## src/rtl/reg_file.sv

```systemverilog
// reg_file: 32 x 32-bit integer register file with two combinational read
// ports (rs1/rOut1, rs2/rOut2) and one synchronous write port (rd/wr/Din).
// Register 0 is hardwired to zero and has no storage behind it.
// Optional build macro: REGFILE_BYPASS_EN enables write-through forwarding
// of Din onto a read port that addresses the register being written.
module reg_file #(
    parameter int DATA_WIDTH = 32,
    parameter int ADDR_WIDTH = 5
) (
    input  logic [ADDR_WIDTH-1:0] rs1,
    input  logic [ADDR_WIDTH-1:0] rs2,
    input  logic [ADDR_WIDTH-1:0] rd,
    input  logic                  wr,
    input  logic [DATA_WIDTH-1:0] Din,
    output logic [DATA_WIDTH-1:0] rOut1,
    output logic [DATA_WIDTH-1:0] rOut2,
    input  logic                  CLK,
    input  logic                  reset
);

    localparam int NUM_REGS = 2 ** ADDR_WIDTH;

    // Only registers 1..NUM_REGS-1 are stored; x0 reads as a constant.
    logic [DATA_WIDTH-1:0] regs_q [1:NUM_REGS-1];
    logic [DATA_WIDTH-1:0] regs_d [1:NUM_REGS-1];

    // A write to rd=0 matches no stored entry, so it is dropped here.
    logic write_en;
    assign write_en = wr && (rd != '0);

    // Next-state: hold every register, except the one addressed by an enabled write.
    always_comb begin
        // NOTE: every register gets its current value first, so no path leaves regs_d unassigned and no latch is inferred.
        for (int i = 1; i < NUM_REGS; i++) begin
            regs_d[i] = regs_q[i];
        end
        for (int i = 1; i < NUM_REGS; i++) begin
            if (write_en && (rd == ADDR_WIDTH'(i))) begin
                regs_d[i] = Din;
            end
        end
    end

    // State register: synchronous clear has priority over any write in the same cycle.
    always_ff @(posedge CLK) begin
        if (reset) begin
            // NOTE: this array is cleared on reset because x1..x31 must read zero after reset; plain RAM arrays normally stay unreset.
            for (int i = 1; i < NUM_REGS; i++) begin
                regs_q[i] <= '0;
            end
        end else begin
            // NOTE: non-blocking assignment so every register samples regs_d from before the edge, independent of statement order.
            for (int i = 1; i < NUM_REGS; i++) begin
                regs_q[i] <= regs_d[i];
            end
        end
    end

    // Returns stored contents; address 0 always reads as zero.
    function automatic logic [DATA_WIDTH-1:0] read_stored(input logic [ADDR_WIDTH-1:0] addr);
        if (addr == '0) begin
            return '0;
        end
        return regs_q[addr];
    endfunction

`ifdef REGFILE_BYPASS_EN
    // Read ports with write-through forwarding of the in-flight write-back data.
    always_comb begin
        rOut1 = read_stored(rs1);
        rOut2 = read_stored(rs2);
        if (write_en && !reset && (rs1 == rd)) begin
            rOut1 = Din;
        end
        if (write_en && !reset && (rs2 == rd)) begin
            rOut2 = Din;
        end
    end
`else
    // Read ports return stored contents only; a same-cycle write shows after the edge.
    always_comb begin
        rOut1 = read_stored(rs1);
        rOut2 = read_stored(rs2);
    end
`endif

endmodule

```

## config.mk

```make
export PLATFORM = asap7
export DESIGN_NAME = reg_file
export DESIGN_NICKNAME = d
export VERILOG_FILES = /design/src/rtl/reg_file.sv
export SDC_FILE = /design/constraint.sdc
export NUM_CORES = 2
export LEC_CHECK = 0
export BUFFER_PORTS_ARGS = -buffer_cell BUFx2_ASAP7_75t_R
export CAP_MARGIN = 25
export CORE_UTILIZATION = 36
export CORNER = TC
export DETAILED_ROUTE_END_ITERATION = 10
export HOLD_SLACK_MARGIN = 6.0
export PLACE_DENSITY_LB_ADDON = 0.15
export SYNTH_ARGS = -nofsm -noshare
export SYNTH_HDL_FRONTEND = slang
export SYNTH_SLANG_ARGS = --single-unit
```

## constraint.sdc

```tcl
# times in ps, capacitances in fF
create_clock -name CLK -period 490 [get_ports CLK]
set_input_delay 24.5 -clock CLK [delete_from_list [all_inputs] [get_ports CLK]]
set_output_delay 24.5 -clock CLK [all_outputs]
set_load 1 [all_outputs]
```

# [Word-level counts from Yosys, hierarchy flattened]
# Memories as Yosys holds them, arrays and structs flattened.
# Index checks and enable logic that the tools add are counted.
[totals] regBits=0 ram_bits=992 wordCells=231 mem_count=1 output_inout_bits=64 input_bits=50
[mem_list] memory="regs_q" words=31 width=32 rd=2 rd_ports_with_merged_regs=0 write_ports=31 line_no="24" source="logic [DATA_WIDTH-1:0] regs_q [1:NUM_REGS-1];"
[classes] reduce_logical=66 n_mux=71 bitwise_logic=31 eq_ne=62
[op_table] cell="32-bit two-way mux" count=66
[op_table] cell="5-bit == test (second input constant)" count=16
[op_table] cell="2-bit AND reduction" count=31
[op_table] cell="5-bit by 4-bit == test with 1-bit output (second input constant)" count=8
[op_table] cell="1-bit logical AND" count=32
[op_table] cell="1-bit inequality test (second input constant)" count=31
[op_table] cell="1-bit OR" count=31
[op_table] cell="5-bit by 3-bit == test with 1-bit output (second input constant)" count=4
[op_table] cell="5-bit by 2-bit == test with 1-bit output (second input constant)" count=2
[op_table] cell="5-bit zero test" count=2
[op_table] cell="5-bit by 1-bit == test with 1-bit output (second input constant)" count=1
[op_table] cell="1-bit two-way mux" count=5
[op_table] cell="5-bit nonzero test" count=1

# [Logic depth before layout (Yosys ltp)]
[logic_depth] depth_word=6 ltp_mapped=8 depth_no_buf=5

# [Least setup slack after synthesis]
# Ideal clock, no wire load.
[synth_path] path_type="input port to output port" from="input port rs2[0]" to="output port rOut2[12]" required_ps=465.5 arrival_ps=228.6 path_buffers=4 path_stages=8 path_slack_ps=236.9 cell_sequence="BUFx6f BUFx3 BUFx2 BUFx2 OA211x2 AOI211x1 AOI221x1 AO31x2"
[synth_between] elab_chain_cells=3 word_cells_on_any_way=4 cone_classes="mux: 2; reduce/logical: 1; memory: 1"
[synth_lines] element="start, declared" line_no="11" source="input logic [ADDR_WIDTH-1:0] rs2,"
[synth_lines] element="branches (longest 2 deep; another with memory 31 x 32 bit)"
[synth_lines] element="32-bit two-way mux *" line_no="64" source="return regs_q[addr];"
[synth_lines] element="end, declared" line_no="16" source="output logic [DATA_WIDTH-1:0] rOut2,"
# Every way passes the cells marked *.

==> results_tabular.tex <==
\begin{tabular}{lr}
\hline
Metric & Value \\
\hline
\multicolumn{2}{l}{\textbf{STA}} \\
Actual transition at the worst max-transition pin & 328 ps \\
Total negative slack & 0 ps \\
Setup clock skew after layout & 0 ps \\
Count of final max-slew check failures & 24 \\
Shortest clock period the worst path allows after layout & 481 ps \\
Relative max-transition margin & -2.38\% \\
Setup repair after global routing missed its margin & no \\
Final Hold Vio Count & 0 \\
Maximum clock frequency & 2080 MHz \\
Period utilization & 98.1\% \\
Final WS setup & 9.19 ps \\
Final number of setup-violating endpoints & 0 \\
\multicolumn{2}{l}{\textbf{Floorplan}} \\
Floorplan die height & 51.7 um \\
Std cell rows & 183 \\
Number of top-level pins & 114 \\
Area of the die & 2680 um\^{}2 \\
Core region area & 2450 um\^{}2 \\
Effective utilization at floorplan & 36.3\% \\
Overall die width & 51.7 um \\
\multicolumn{2}{l}{\textbf{Clock network}} \\
Number of buffers added by the clock tree synthesis step & 58 \\
Clock transition at the register clock pins on the worst setup and hold paths after CTS & 20 ps \\
Clock sink total & 992 \\
H-tree Lvls & 2 \\
Largest buffer count on any clock path & 3 \\
TritonCTS clock tree & built \\
Later-pin clock latency in the skew report & 99 ps \\
CTS root buf & BUFx16f \\
\multicolumn{2}{l}{\textbf{Worst setup path}} \\
Critical setup path kind & in -> reg \\
CP Data Arrival Time & 566 ps \\
Critical Path Sink Type & register \\
Critical path startpoint category & input port \\
Data required time at the worst endpoint & 575 ps \\
Max Fanout on Critical Path & 63 \\
Internal reg-to-reg setup slack & 357 ps \\
R2R cell count & 3 \\
\multicolumn{2}{l}{\textbf{Cells and area}} \\
Number of non-filler instances in the completed layout & 7131 \\
Number of flip-flops in the largest register & 992 \\
Biggest register & regs\_q \\
Leading registers by flop count & regs\_q x992 \\
Non-Filler Cell Area, Final & 916 um\^{}2 \\
Fin nets & 6677 \\
Fraction of layout cells with a size suffix above 1 & 41.1\% \\
Number of diodes added for antenna fixing & 0 \\
Area Overhead vs Synth & 2.85\% \\
\multicolumn{2}{l}{\textbf{Yosys}} \\
Synth Register Bits & 992 \\
Number of warnings printed during yosys synthesis & 2 \\
Number of different library cells in the post-synthesis netlist & 26 \\
Synthesized instance count & 6987 \\
Part of the Yosys area used for sequential elements & 32.5\% \\
Mean post-synth cell area & 0.127 um\^{}2 \\
Synthesized Nets & 7037 \\
Post-synthesis cell area & 891 um\^{}2 \\
\multicolumn{2}{l}{\textbf{Min path}} \\
Class of the tightest hold or removal check & in -> reg \\
Cell count of the worst hold path & 3 \\
\multicolumn{2}{l}{\textbf{Global route}} \\
Via count of the first global-routing pass & 57300 \\
Overflow after GRT & 0 \\
Overall Global Routing Usage & 13.1\% \\
Wire length of the first global-routing pass & 41500 um \\
Largest net degree at the start of global routing & 131 \\
\multicolumn{2}{l}{\textbf{Place}} \\
Number of input and output port buffers inserted & 113 \\
Post-Place Cells & 6903 \\
HPWL Detailed & 17400 um \\
Area of placed instances & 872 um\^{}2 \\
Worst setup slack after placement & 10.2 ps \\
GP Congestion & 0.561 \\
\multicolumn{2}{l}{\textbf{Power and ir drop}} \\
Overall power after layout & 5.64 mW \\
Worst-case vdd ir drop & 4.19 mV \\
Total power density per cell area & 6150 nW/um\^{}2 \\
Leak pwr & 905 nW \\
\multicolumn{2}{l}{\textbf{Drt}} \\
Final wirelength & 30400 um \\
Average vias per placed instance & 9.92 \\
Residual DRC count & 0 \\
M4 routed WL & 3070 um \\
Overall via count from detail\_route & 70800 \\
DRT Pass-1 Iters & 4 \\
Total M3 wirelength after detailed routing & 14700 um \\
Drt initial violations & 1534 \\
Post-detailed-route count of antenna-violating nets & 0 \\
Average wire length per cell after detail routing & 4.26 um \\
M2 Wirelength & 12200 um \\
\multicolumn{2}{l}{\textbf{Run}} \\
Max-cap violation count & 0 \\
\multicolumn{2}{l}{\textbf{Status}} \\
Status & complete, but fails checks \\
Violated checks & max-slew violations \\
\hline
\end{tabular}
## cells in the final DEF, fill, tap and decap left out, types with 65 or more instances in the layout
master,instances
NAND2x1,781
OAI21x1,864
DFFHQNx1,992
OA211x2,768
AO32x1,256
OA21x2,1120
NOR2x1,65
BUFx6f,81
AND2x2,136
AO21x1,192
OR4x1,131
BUFx2,222
INVx1,450
BUFx3,118
## layer usage
layer	share of wire [%]	vias up	GRT usage, %
M6	0	2	0
M2	40	41500	31.6
M1	-	24400	-
M3	48	4576	26.9
M4	10	315	3.43
M7	0	-	0
M5	1.6	2	1.48
## metrics by stage
stage | hold slack [ps] | utilization [%]
finish | 27.1 | 37.3
detailed placement | 67.1 | 35.5
floorplan | 35.3 | -
global placement | 66.8 | 35.5
global route | 16.9 | 37.3
CTS | 6.34 | 37.2
## synth_stat cells, drive strengths merged
cell type / instances / area (um^2)
AOI221: 64 / 13.1
OAI21: 864 / 101
OR3: 4 / 0.350
OA21: 1120 / 114
OR5: 3 / 0.350
OR4: 131 / 13.4
BUF: 869 / 66.7
OA221: 64 / 14.9
AOI211: 64 / 11.2
NOR2: 65 / 5.69
AO21: 192 / 16.8
AND3: 64 / 5.60
INV: 462 / 20.3
AND5: 4 / 1.17
OA211: 768 / 89.6
AND2: 137 / 12.0
DFFHQN: 992 / 289
AO32: 256 / 29.9
OR2: 11 / 0.962
AO31: 64 / 14.9
NAND2: 789 / 69.5
## worst max-delay path, cell delays in order
cell	delay [ps]
BUFx2	13
BUFx2	17
BUFx3	44
INVx3	46
BUFx10	38
BUFx24	27
BUFx24	80
AO32x1	66
OA21x2	19
## timing repair
action / CTS / global route
hold buffers: 113 / 0
hold endpoints to repair: 992 / 0
resized for setup: 0 / 4
setup buffers: 0 / 1
endpoints found under the setup margin: 0 / 9
## power by group
group,switching [mW],internal [mW]
clock network,0.946,1.35
logic,0.527,0.331
registers,0.0288,2.45
total,1.50,4.13
## final timing paths
check / startpoint / endpoint
max reg2reg: regs_q[20][0] / regs_q[20][0]
max: rd[1] / regs_q[24][2]
min: Din[11] / regs_q[22][11]
min reg2reg: regs_q[1][23] / regs_q[1][23]
## cells by family (layout without fill, tap and decap cells)
logic type	after synthesis	in the layout	synth area share (%)
DFF	992	992	32.5
and+or+nand+nor	1208	1208	12.2
AOI/OAI and AO/OA	3456	3456	45.5
buffers and inverters	1331	1017	9.76
## final cells by class
cell class                 count  area (um^2)
multi-input combinational   4664          514
inverter                     462         20.6
clock buffer                  90         29.7
sequential                   992          289
tap                          458         13.4
clock inverter                16         1.95
fill                       11500         1540
timing repair buffer         449         46.7
Power figures use the tool's default switching activity.
